### src/rtl/coin_bank.sv
// coin_bank: credit keeper that sits directly upstream of the vending dispenser.
//   Each coin slot is synchronized and debounced. A debounced rising edge
//   adds credit in 5-cent units, saturating at MAX_CREDIT. The dispenser's
//   down_* pulses subtract credit. coin_return pays the remaining credit
//   back out as a timed train of change-coin pulses.
// Ports:
//   clk, reset                  clock; asynchronous active-high reset
//   coin_5/coin_10/coin_25      raw, bouncy slot levels
//   coin_return                 one-cycle refund request
//   down_5/down_10/down_25      dispenser charge pulses (1/2/5 units)
//   coinVal                     registered credit in 5-cent units
//   enable                      dispenser enable (state CREDIT)
//   coin_reject                 one-cycle pulse: accepted coin edge not credited
//   ret_5/ret_10/ret_25         one-cycle change-eject pulses
//   returning                   high while paying out

// Per-slot input path: 2-flop synchronizer, debouncer, rising-edge pulse.
module coin_debounce #(
  parameter int DEBOUNCE_CYCLES = 8
) (
  input  logic clk,
  input  logic reset,
  input  logic raw,
  output logic ins
);
  localparam int CW = $clog2(DEBOUNCE_CYCLES > 1 ? DEBOUNCE_CYCLES : 2);

  logic          s1, s2, deb;
  logic [CW-1:0] cnt;

  always_ff @(posedge clk or posedge reset) begin
    if (reset) begin
      s1  <= 1'b0;
      s2  <= 1'b0;
      deb <= 1'b0;
      cnt <= '0;
      ins <= 1'b0;
    end else begin
      s1  <= raw;
      s2  <= s1;
      ins <= 1'b0;
      if (s2 == deb) begin
        cnt <= '0;
      end else if (cnt == CW'(DEBOUNCE_CYCLES - 1)) begin
        deb <= ~deb;
        cnt <= '0;
        ins <= ~deb;  // only the 0->1 toggle produces an insert
      end else begin
        cnt <= cnt + CW'(1);
      end
    end
  end
endmodule

module coin_bank #(
  parameter int DEBOUNCE_CYCLES = 8,
  parameter int MAX_CREDIT      = 63,
  parameter int RETURN_TICKS    = 4
) (
  input  logic       clk,
  input  logic       reset,
  input  logic       coin_5,
  input  logic       coin_10,
  input  logic       coin_25,
  input  logic       coin_return,
  input  logic       down_5,
  input  logic       down_10,
  input  logic       down_25,
  output logic [5:0] coinVal,
  output logic       enable,
  output logic       coin_reject,
  output logic       ret_5,
  output logic       ret_10,
  output logic       ret_25,
  output logic       returning
);
  localparam int NUM_SLOTS = 3;
  localparam int TW        = $clog2(RETURN_TICKS > 1 ? RETURN_TICKS : 2);

  typedef enum logic [1:0] {S_IDLE, S_CREDIT, S_RETURN} state_t;

  // Slot order everywhere: [0]=nickel, [1]=dime, [2]=quarter.
  logic [NUM_SLOTS-1:0] raw, ins;
  assign raw = {coin_25, coin_10, coin_5};

  coin_debounce #(.DEBOUNCE_CYCLES(DEBOUNCE_CYCLES)) u_deb [NUM_SLOTS-1:0] (
    .clk   (clk),
    .reset (reset),
    .raw   (raw),
    .ins   (ins)
  );

  state_t        state, state_nxt;
  logic [5:0]    credit, credit_nxt;
  logic [TW-1:0] timer, timer_nxt;
  logic          rej_nxt;
  logic [2:0]    ret_nxt;  // {25,10,5}
  logic [7:0]    credit8, sub, acc;

  assign credit8 = {2'b00, credit};
  assign sub     = (down_5 ? 8'd1 : 8'd0) + (down_10 ? 8'd2 : 8'd0) + (down_25 ? 8'd5 : 8'd0);

  always_comb begin
    state_nxt  = state;
    credit_nxt = credit;
    timer_nxt  = '0;
    rej_nxt    = 1'b0;
    ret_nxt    = 3'b000;
    acc        = 8'd0;
    case (state)
      S_RETURN: begin
        rej_nxt = |ins;
        if (timer == TW'(RETURN_TICKS - 1)) begin
          if (credit >= 6'd5) begin
            ret_nxt    = 3'b100;
            credit_nxt = credit - 6'd5;
          end else if (credit >= 6'd2) begin
            ret_nxt    = 3'b010;
            credit_nxt = credit - 6'd2;
          end else if (credit != 6'd0) begin
            ret_nxt    = 3'b001;
            credit_nxt = credit - 6'd1;
          end
        end else begin
          timer_nxt = timer + TW'(1);
        end
        if (credit_nxt == 6'd0) state_nxt = S_IDLE;
      end
      default: begin
        // Charges first (clamped at 0), then coins largest-first; a coin
        // that would push past MAX_CREDIT is dropped and flagged.
        acc = (credit8 >= sub) ? credit8 - sub : 8'd0;
        if (ins[2]) begin
          if (acc + 8'd5 <= 8'(MAX_CREDIT)) acc = acc + 8'd5;
          else                              rej_nxt = 1'b1;
        end
        if (ins[1]) begin
          if (acc + 8'd2 <= 8'(MAX_CREDIT)) acc = acc + 8'd2;
          else                              rej_nxt = 1'b1;
        end
        if (ins[0]) begin
          if (acc + 8'd1 <= 8'(MAX_CREDIT)) acc = acc + 8'd1;
          else                              rej_nxt = 1'b1;
        end
        credit_nxt = acc[5:0];
        if (state == S_CREDIT) begin
          if (coin_return)       state_nxt = S_RETURN;
          else if (acc == 8'd0)  state_nxt = S_IDLE;
        end else if (acc != 8'd0) begin
          state_nxt = S_CREDIT;
        end
      end
    endcase
  end

  always_ff @(posedge clk or posedge reset) begin
    if (reset) begin
      state       <= S_IDLE;
      credit      <= '0;
      timer       <= '0;
      coin_reject <= 1'b0;
      ret_25      <= 1'b0;
      ret_10      <= 1'b0;
      ret_5       <= 1'b0;
    end else begin
      state       <= state_nxt;
      credit      <= credit_nxt;
      timer       <= timer_nxt;
      coin_reject <= rej_nxt;
      {ret_25, ret_10, ret_5} <= ret_nxt;
    end
  end

  // Credit and state share one edge, so coinVal is never behind enable.
  assign coinVal   = credit;
  assign enable    = (state == S_CREDIT);
  assign returning = (state == S_RETURN);
endmodule

### config.mk
export PLATFORM = ihp-sg13g2
export DESIGN_NAME = coin_bank
export DESIGN_NICKNAME = d
export VERILOG_FILES = /design/src/rtl/coin_bank.sv
export SDC_FILE = /design/constraint.sdc
export NUM_CORES = 1
export LEC_CHECK = 0
export BUFFER_PORTS_ARGS = -buffer_cell sg13g2_buf_2
export CAP_MARGIN = 10
export CORE_ASPECT_RATIO = 0.7
export CORE_MARGIN = 24
export CORE_UTILIZATION = 30
export DETAILED_ROUTE_END_ITERATION = 16
export PLACE_DENSITY = 0.55
export SLEW_MARGIN = 10
export SYNTH_ARGS = -nofsm -noshare
export SYNTH_HDL_FRONTEND = slang
export SYNTH_HIERARCHICAL = 1
export SYNTH_SLANG_ARGS = --single-unit
### constraint.sdc
create_clock -name clk -period 2.75 [get_ports clk]
set_input_delay 0.1375 -clock clk [delete_from_list [all_inputs] [get_ports clk]]
set_output_delay 0.1375 -clock clk [all_outputs]
set_load 0.02 [all_outputs]
-- Yosys cells after proc, flatten, opt, wreduce, memory -nomap -nowiden
Index checks and enable logic that the tools add are counted.
Widths: inputs -> output; s select.
- bitwise gates (word level): 6
- reductions and logical operators: 10
- multiplexer cells: 51
- $lt $le $gt $ge: 6
- add/subtract/negate cells: 13
- eq/ne operators: 11
- operators by type and width (operator ; number):
    $mux 8 ; 10
    $mux 6 ; 6
    $mux 3 ; 10
    $le 8x6->1 const B ; 3
    $mux 2 ; 10
    $mux 1 ; 15
    $add 3x1->3 const B ; 3
    $eq 3x3->1 const B ; 3
    $add 8x1->8 const B ; 1
    $add 8x2->8 const B ; 1
    $add 8x3->8 const B ; 1
    $logic_not 8->1 ; 1
    $reduce_bool 8->1 ; 1
    $sub 6x4->7 ; 1
    $ge 6x2->1 const B ; 1
    $ge 6x3->1 const B ; 1
    $ge 6x4->1 ; 1
    $logic_not 6->1 ; 1
    $not 1->1 ; 6
    $reduce_and 2->1 ; 3
    $reduce_bool 6->1 ; 1
    $sub 6x1->6 const B ; 1
    $sub 6x2->6 const B ; 1
    $sub 6x3->6 const B ; 1
    other kinds (11) ; 14
- bits of input ports: 9
- output and inout port bits: 12
- bits in registers: 35

-- Longest topological paths before layout
Gate-level depths: netlist of the first run.
- word-level depth: 25
- depth in mapped cells: 13

-- Cells and area by module
Netlist of the first run, hierarchy kept.
- by module, submodules not included (module ; area each (µm²) ; sequential area each (µm²) ; cells each ; instances):
    coin_bank ; 3280.0 ; 685.8 ; 265 ; 1
    coin_debounce ; 460.9 ; 342.9 ; 20 ; 3

-- Worst setup path before layout of the first run
No wires, ideal clock.
- path kind: register to register
- start point: register credit[2] (netlist: coinVal[2])
- end point: register state[0]
- required time: 2.609 ns
- library setup time: 0.141 ns
- period minus slack after synthesis: 1.983 ns
- slack: 0.767 ns
- cell stages (with the launch flop): 14
- data arrival time: 1.842 ns
- path buffers: 3
- path through: dfrbpq_1 > buf_8 > nand2_1 > a221oi_1 > or3_1 > buf_4 > and4_1 > buf_4 > mux2_1 > or2_1 > and4_1 > nor4_2 > and3_1 > a221oi_1
- cells in the longest elaborated chain, start to end: 20
- elaborated cells between the ends (all ways): 36
- classes of those cells: add/sub: 7; order compare: 6; eq/ne: 2; mux: 15; reduce/logical: 6
- RTL lines (element ; RTL line ; source):
    start, declared ; 94 ; logic [5:0] credit, credit_nxt;
    start signal, assigned ; 167 ; credit <= credit_nxt;
    $sub 6x4->7 or $ge 6x4->1 (tied branches) ; 132 ; acc = (credit8 >= sub) ? credit8 - sub : 8'd0;
    $mux 8 ; 132 ;
    $add 8x3->8 ; 134 ; if (acc + 8'd5 <= 8'(MAX_CREDIT)) acc = acc + 8'd5;
    $le 8x6->1 ; 134 ;
    $mux 8 ; 134 ;
    $mux 8 ; 133 ; if (ins[2]) begin
    $mux 8 ; 110 ; case (state)
    $add 8x2->8 ; 138 ; if (acc + 8'd2 <= 8'(MAX_CREDIT)) acc = acc + 8'd2;
    [... 4 more ...] ; -- ;
    $add 8x1->8 ; 142 ; if (acc + 8'd1 <= 8'(MAX_CREDIT)) acc = acc + 8'd1;
    $le 8x6->1 ; 142 ;
    $mux 8 ; 142 ;
    $mux 8 ; 141 ; if (ins[0]) begin
    $mux 8 ; 110 ;
    $logic_not 8->1 or $reduce_bool 8->1 (tied branches) ; 148, 149 ;
    $ne 4x2->1 (no line) or $reduce_bool 3->1 (tied branches) ; -- ;
    $reduce_and 3->1 (no line) (*) ; -- ;
    end signal, assigned ; 166 ; state <= state_nxt;
    end, declared ; 93 ; state_t state, state_nxt;
Every way passes the cells marked *; elsewhere a longest branch is shown, timed or not. The select of a mux whose other input is x is not followed.
A chain may end at the register's enable or synchronous reset.

-- Worst setup path in the final report of the first run
- start point: register credit[1] (netlist: coinVal[1])
- end point: register state[0]
Same word-level chain as after synthesis.

==> metrics, run 1 <==
relative slew slack 86.9%; die area 0.0300 mm²; clock transition at the registers of the reported paths 0.03 ns; setup bufs post-CTS 0; Crit Path Max Fanout 7; Final Max Tran Viols 0; critical path class register to register; TritonCTS clock tree done; cell depth of the worst setup path 12; root cell of the clock tree buf_8; Clock Skew 0.00352 ns; largest net degree at the start of global routing 9; Psw 767 µW; Yosys Warn Count 6; clock sinks 35; vias 2392; Critical-path top delay cell a221oi_1; htree depth 3; Tot GR Track Use 4.25%; Initial Util 31.9%; clock share of power 17.3%; Avg Cell Area, Syn 14.3 µm²; hold_buf cts 0; Post-Syn Instances 325; Setup crit end kind register; Die X-Extent 197 µm; synth unique cells 33; Final Wtd Congestion 0.499; Final min period 2.39 ns; Peak VDD IR 3.21 mV; hold depth 1; Routed WL 9160 µm; CTS resizes 0; critical path's top delay family simple AND/OR/NAND/NOR gates; first-pass GRT wire length 15000 µm; Post-Syn Area 0.00466 mm²; register bit count reported by yosys 35; DRC Markers 0; Seq/Total Area, Yosys 36.8%; startpoint class of the critical path register; Pwr Density 446 mW/mm²; max-fanout violation count 0; Least-Margin Pin Slew 0.329 ns; vias in the first global route 2451; Comb pwr share 40.3%; antenna violations before repair 0; first-pass iteration count of the detailed router 4; vias per inst 6.61; part of the power in registers 42.4%; Die Y-Extent 152 µm; critical path's largest stage delay 0.29 ns; worst skew pair latency 0.17 ns; Fin. Hold Viols 0; CTS buffer count 9; Site Rows 26; Diodes inserted 0; Tap Count 0; total negative slack 0 ns; CP Cell Sequence buf_1 -> nand2b_1 -> a21oi_2 -> a21o_1 -> nand2b_1 -> a221oi_1 -> o21ai_1 -> or2_1 -> and4_1 -> nor4_2 -> and3_1 -> a221oi_1; grt peak-use layer Metal2; I/O pin total 21; Longest Clk Path Bufs 2; Metal4 usage 0%; RSZ-0062 raised after global routing false; worst r2r path cells 12; Final Power 2.23 mW; switch share 34.3%; DR iter-0 viols 194; Max Freq 418 MHz; # setup viols final 0; number of fill cells in the layout 968; port bufs 20; Metal3 Track Usage GR 8.42%; Hold Crit Class primary input to register; critical path required time 2.79 ns; Max Cap Viol 0; GRT overflow 0; Layout area overhead 7.32%; WL/cell 25.3 µm; Metal2 Usage GRT 8.56%; Mapped Nets 334; Buf/Inv on CP 1; Antenna Nets Post-Route 0; share of post-route cells with drive strength above 1 10.5%; nets 368; Int Pwr 1.47 mW; Core Box Area 0.0146 mm²; period utilization 86.9%; Post-DP HPWL 7280 µm; status finished clean; CP arrival 2.43 ns; leakage power 621 nW
## layout make-up
cell class                      instances  area, µm²  area share (%)
Clock buffer                            9        212            4.24
Clock inverter                          5       27.2           0.544
Inverter                               19        103            2.07
Multi-Input combinational cell        254       2620            52.4
Sequential cell                        35       1710            34.3
Timing Repair Buffer                   40        327            6.53
## stage by stage
step / worst slack (ns) / area (µm²) / utilization, % / hold slack, ns / std cells
after global placement: 0.459 / 4760 / 32.6 / 0.185 / 348
after global routing: 0.208 / 5000 / 34.2 / 0.0414 / 362
after detailed placement: 0.441 / 4760 / 32.6 / 0.184 / 348
after floorplan: 0.767 / 4660 / - / 0.170 / 325
after CTS: 0.423 / 5000 / 34.2 / 0.0461 / 362
final: 0.360 / 5000 / 34.2 / 0.0562 / 362
## cell families after synthesis
kind of cell	share of synthesized area (%)
AO/OA/AOI/OAI	17.3
XOR/XNOR	5.91
buffers and inverters	7.04
flip-flops	36.8
multiplexers	3.50
AND/OR/NAND/NOR	29.5
## cell usage in the layout, fill, tap and decap left out, types with 10 or more instances in the layout
cell type  netlist  layout
nand3_1         20      20
nand2b_1        11      11
o21ai_1         26      26
inv_1           19      24
a21o_1          10      10
a221oi_1        10      10
a21oi_1         15      15
xnor2_1         14      14
nor2_1          31      31
a22oi_1         11      11
dfrbpq_1        35      35
buf_2            4      20
buf_1            5      20
nor3_1          16      16
nand2_1         29      29
## synthesized netlist by cell type, drive strengths merged
cell type  instances  area share [%]
xor2               5             1.6
nand2b            12             2.5
dfrbpq            35              37
a21o              10             2.7
nor2              31             4.8
a21oi             18             3.9
nand4              5             1.2
xnor2             14             4.4
mux2               9             3.5
or3                3            0.82
nand2             29             4.5
nand3             20             3.9
nand3b             3            0.82
and3               2            0.54
nor4               4             1.4
or2                5            0.97
buf               17             4.8
nor2b              8             1.6
inv               19             2.2
and4               4             1.2
and2               7             1.4
nor3              18             3.8
o21ai             26             5.1
a221oi            10             3.1
a22oi             11             2.6
## state kept, by name (all words and copies together) (netlist names)
signal	count
u_deb/deb	3
state	2
u_deb/cnt	9
ret_5	1
u_deb/s2	3
ret_25	1
coin_reject	1
ret_10	1
coinVal	6
u_deb/s1	3
u_deb/ins	3
timer	2
## power groups by stage
| stage | Combinational (mW) | Sequential (mW) | Clock, mW |
|---|---|---|---|
| floorplan | 0.688 | 0.946 | 0 |
| global placement | 0.881 | 0.949 | 0 |
| detailed placement | 0.884 | 0.951 | 0 |
| CTS | 0.888 | 0.947 | 0.397 |
| global route | 1.00 | 0.961 | 0.418 |
| finish | 0.900 | 0.948 | 0.386 |
## per-layer routing
layer,wire length [µm],up-vias
Metal4,126,0
Metal5,0,-
Metal3,5020,47
Metal1,-,1237
Metal2,4010,1108
## worst paths after layout
path | slack, ns | to | start
min in group asynchronous | 0.34 | u_deb[0]/deb | reset
max reg2reg | 0.36 | state[0] | coinVal[1]
max in group asynchronous | 2.08 | ret_5 | reset
min reg2reg | 0.19 | u_deb[0]/s2 | u_deb[0]/s1
min | 0.06 | u_deb[1]/s1 | coin_10
max | 0.36 | state[0] | coinVal[1]
Note: power is estimated with default switching activity, not from simulation.
==> run 2: changes to the inputs <==
Clock period 2.75 ns to 2.7 ns, I/O delays scaled along.
==> metrics, run 2 (synthesized netlist as in run 1, its figures left out) <==
WL Metal3 4780 µm; Tap Count 0; total negative slack 0 ns; R2R setup slack 0.30 ns; Fin. Hold Viols 0; Placed Area 0.00476 mm²; Final min period 2.40 ns; Setup crit end kind register; GRT overflow 0; vias per inst 6.38; CP Cell Sequence buf_1 -> nand2b_1 -> o21ai_1 -> or3_1 -> and4_1 -> buf_1 -> mux2_1 -> nor3_1 -> or2_1 -> nand3_1 -> and2_1 -> a22oi_1; part of the power in registers 43.0%; Final Max Tran Viols 0; Least-Margin Pin Slew 0.266 ns; Die Y-Extent 152 µm; Final Power 2.25 mW; Max Cap Viol 0; status finished clean; WL/cell 24.4 µm; Crit Path Max Fanout 8; Metal4 wire length 149 µm; die area 0.0300 mm²; Die X-Extent 197 µm; Site Rows 26; # setup viols final 0; first-pass iteration count of the detailed router 4; Comb pwr share 40.0%; hold path start coin_10; highest-count cells in the layout ignoring fill and taps dfrbpq_1, nor2_1, nand2_1; number of fill cells in the layout 959; hold depth 1; TritonCTS clock tree done; Metal2 wire length 3880 µm; port bufs 20; period utilization 89.1%; DRC Markers 0; vias in the first global route 2417; reg-to-reg endpoint coin_reject; Antenna Nets Post-Route 0; Critical-path top delay cell dfrbpq_1; Peak VDD IR 3.08 mV; startpoint class of the critical path register; clock sinks 35; Tot GR Track Use 4.13%; switch share 33.7%; most flop-heavy register u_deb/cnt; max-fanout violation count 0; setup bufs post-CTS 0; Layout area overhead 7.20%; Psw 758 µW; commonest non-fill, non-tap cell in the layout dfrbpq_1; CTS resizes 0; clock share of power 17.1%; CP arrival 2.44 ns; worst r2r path cells 12; root cell of the clock tree buf_8; critical path's largest stage delay 0.26 ns; Routed WL 8810 µm; relative slew slack 89.4%; htree depth 3; RSZ-0062 raised after global routing false; first-pass GRT wire length 14800 µm; critical path required time 2.73 ns; Clock Skew 0.00182 ns; Initial Util 31.9%; share of post-route cells with drive strength above 1 10.8%; DR iter-0 viols 187; worst skew pair latency 0.17 ns; Diodes inserted 0; clock transition at the registers of the reported paths 0.03 ns; leakage power 622 nW; Int Pwr 1.49 mW; critical path class register to register; Core Box Area 0.0146 mm²; Worst R2R Start coinVal[0]; nets 367; most frequent CP cell buf_1; CTS buffer count 9; antenna violations before repair 0; Hold Crit Class primary input to register; Hold Path Sink u_deb[1]/s1; Pwr Density 450 mW/mm²; hold slack 0.0559 ns; Final Wtd Congestion 0.499; largest net degree at the start of global routing 9; Longest Clk Path Bufs 2; max reg flops 9; Max Freq 416 MHz; post-route design area 0.00500 mm²; Post-DP HPWL 7250 µm; I/O pin total 21; vias 2302; hold_buf cts 0
[run 2: cell types whose count changed in the layout (fill, tap and decap cells not counted), sizes merged]
cell and delta:
buf -1
[run 2: area by class of cell]
type / instances / area [µm²] / share of cell area (%)
timing repair buffer: 39 / 321 / 6.42
clock inverter: 5 / 27.2 / 0.544
multi-input combinational: 254 / 2620 / 52.4
inverter: 19 / 103 / 2.07
clock buffer: 9 / 212 / 4.25
sequential: 35 / 1710 / 34.3
[run 2: worst max path at each step]
stage	from	to	slack [ns]	cells past startpoint
after floorplan	coinVal[2]	state[0]	0.72	13
after global placement	coinVal[0]	state[0]	0.39	13
after detailed placement	coinVal[0]	coinVal[3]	0.33	12
after CTS	coinVal[0]	coin_reject	0.32	12
after global routing	coinVal[0]	coin_reject	0.05	12
final	coinVal[0]	coin_reject	0.30	12
[run 2: power by group through the flow]
stage / registers, mW / clock network [mW] / logic (mW)
floorplan: 0.963 / 0 / 0.700
global placement: 0.971 / 0 / 0.894
detailed placement: 0.973 / 0 / 0.893
CTS: 0.968 / 0.396 / 0.896
global route: 0.982 / 0.418 / 1.01
finish: 0.968 / 0.384 / 0.900
[run 2: critical path, delay by kind of cell (launching register included)]
| family | cells | cell delay [ns] |
|---|---|---|
| simple gates | 7 | 1.12 |
| buf+inv | 2 | 0.40 |
| compound gates | 2 | 0.29 |
| flops | 1 | 0.26 |
| mux | 1 | 0.21 |
[run 2: routing by layer]
metal	up-vias	share of wire (%)	GRT usage, %
Metal2	1018	44	8.28
Metal5	-	0.034	0
Metal3	44	54	8.19
Metal1	1238	-	-
Metal4	2	1.7	0
[run 2: stage by stage]
| step | util (%) | setup WS [ns] | std cells |
|---|---|---|---|
| finish | 34.2 | 0.295 | 361 |
| detailed placement | 32.5 | 0.328 | 347 |
| global route | 34.2 | 0.0481 | 361 |
| CTS | 34.2 | 0.322 | 361 |
| floorplan | - | 0.717 | 325 |
| global placement | 32.5 | 0.393 | 347 |
==> run 3: changes to the inputs <==
Settings changed: ABC_AREA from default to 1, PLACE_DENSITY 0.55 to 0.56.
==> metrics, run 3 <==
area of the multi-input gates 0.00195 mm²; Mapped Nets 290; critical path class register to register; htree depth 3; Avg Cell Area, Syn 13.6 µm²; most frequent CP cell nand2_2; most flop-heavy register u_deb/cnt; max-fanout violation count 0; Peak VDD IR 12.2 mV; Final min period 2.50 ns; Most used DFF post-synth dfrbpq_1; Pwr Density 494 mW/mm²; Max Cap Viol 0; Yosys top cell by area dfrbpq_1; I/O pin total 21; critical path required time 2.82 ns; Int Pwr 1.39 mW; Least-Margin Pin Slew 0.220 ns; worst skew pair latency 0.23 ns; Antenna Nets Post-Route 0; DR iter-0 viols 118; final worst-path setup slack 0.198 ns; status finished clean; switch share 36.1%; CP arrival 2.62 ns; highest-count cells in the layout ignoring fill and taps nand2_1, inv_1, dfrbpq_1; Tap Count 0; first-pass GRT wire length 11100 µm; Layout area overhead 15.1%; non-filler instance count after layout 337; share of post-route cells with drive strength above 1 19.3%; Clock Skew 0.0103 ns; commonest non-fill, non-tap cell in the layout nand2_1; Initial Util 31.3%; Psw 784 µW; Post-Syn Instances 281; vias 1914; Critical-path top delay cell dfrbpq_2; Final Wtd Congestion 0.482; critical path's largest stage delay 0.20 ns; Final Max Tran Viols 0; die area 0.0261 mm²; vias in the first global route 1981; relative slew slack 91.2%; Seq/Total Area, Yosys 44.8%; post-route design area 0.00441 mm²; Die X-Extent 183 µm; Comb pwr share 43.1%; root cell of the clock tree buf_4; Hold Crit Class register to register; leakage power 503 nW; Fin. Hold Viols 0; nets 343; Site Rows 24; largest net degree at the start of global routing 9; hold slack 0.186 ns; CTS buffer count 9; critical path's top delay family simple AND/OR/NAND/NOR gates; Routed WL 7020 µm; Max Freq 400 MHz; Post-DP HPWL 5340 µm; R2R setup slack 0.20 ns; commonest cells in the netlist nand2_1, dfrbpq_1, inv_1; Synth area leaders dfrbpq_1, nand2_1, nand3_1; Placed Area 0.00405 mm²; count leader, synth nand2_1; period utilization 92.7%; GRT overflow 0; TritonCTS clock tree done; antenna violations before repair 0; Buf/Inv on CP 3; register bit count reported by yosys 35; Setup WS pre-CTS 0.0245 ns; number of fill cells in the layout 819; Core Util, Final 36.0%; Tot GR Track Use 3.68%; Placed Instances 306; Core Box Area 0.0122 mm²; Yosys Warn Count 6; clock transition at the registers of the reported paths 0.05 ns; port bufs 20; Diodes inserted 0; WL/cell 20.8 µm; max reg flops 9; Final Power 2.17 mW; DRC Markers 0; synth unique cells 23; Die Y-Extent 143 µm; Crit Path Max Fanout 5; share of the synthesized area in the top cell type 44.8%; vias per inst 5.68; Setup crit end kind register; part of the power in registers 45.0%; Sequential Area 0.00172 mm²; # setup viols final 0; startpoint class of the critical path register; Longest Clk Path Bufs 2; clock share of power 11.9%; clock sinks 35; first-pass iteration count of the detailed router 4; Post-Syn Area 0.00383 mm²; total negative slack 0 ns
-- run 3: repair_timing --
action                     in CTS  in global routing
gates resized for setup         0                 14
setup buffers                   0                 14
hold endpoints to repair        3                  0
hold buffers                    3                  0
setup endpoints to repair       0                  2
-- run 3: path summary, 6_finish.rpt --
check / to / cells after the start / start
worst max-delay path: state[1] / 26 / coinVal[1]
worst min-delay path: u_deb[2]/s2 / 0 / u_deb[2]/s1
worst max register to register: state[1] / 26 / coinVal[1]
worst min register to register: u_deb[2]/s2 / 0 / u_deb[2]/s1
max in group asynchronous: coinVal[3] / 4 / reset
min in group asynchronous: state[1] / 2 / reset
-- run 3: cells by family after synthesis --
family | Yosys count | synth area share, %
flip-flops | 35 | 44.8
AO/OA/AOI/OAI | 28 | 7.01
XOR/XNOR | 14 | 5.31
multiplexers | 1 | 0.474
buffers and inverters | 36 | 5.21
AND/OR/NAND/NOR | 167 | 37.2
-- run 3: power by group through the flow --
stage               clock [mW]  sequential (mW)  combinational [mW]
finish                   0.258            0.979               0.937
global route             0.292            0.997                1.05
CTS                      0.263            0.976               0.883
detailed placement           0            0.985               0.873
global placement             0            0.981               0.877
floorplan                    0            0.990               0.650
-- run 3: final cells by class --
type / instances / area share, %
clock inverters: 5 / 0.618
inverters: 35 / 4.53
multi-input cells: 210 / 44.3
repair buffers: 43 / 8.61
clock buffers: 9 / 2.97
flip-flops and latches: 35 / 39.0
-- run 3: metal layers --
| metal | track usage [%] | wire length [µm] | vias up |
|---|---|---|---|
| Metal5 | 0 | 7 | - |
| Metal2 | 7.45 | 3320 | 841 |
| Metal1 | - | - | 1044 |
| Metal3 | 7.24 | 3620 | 27 |
| Metal4 | 0 | 74 | 2 |
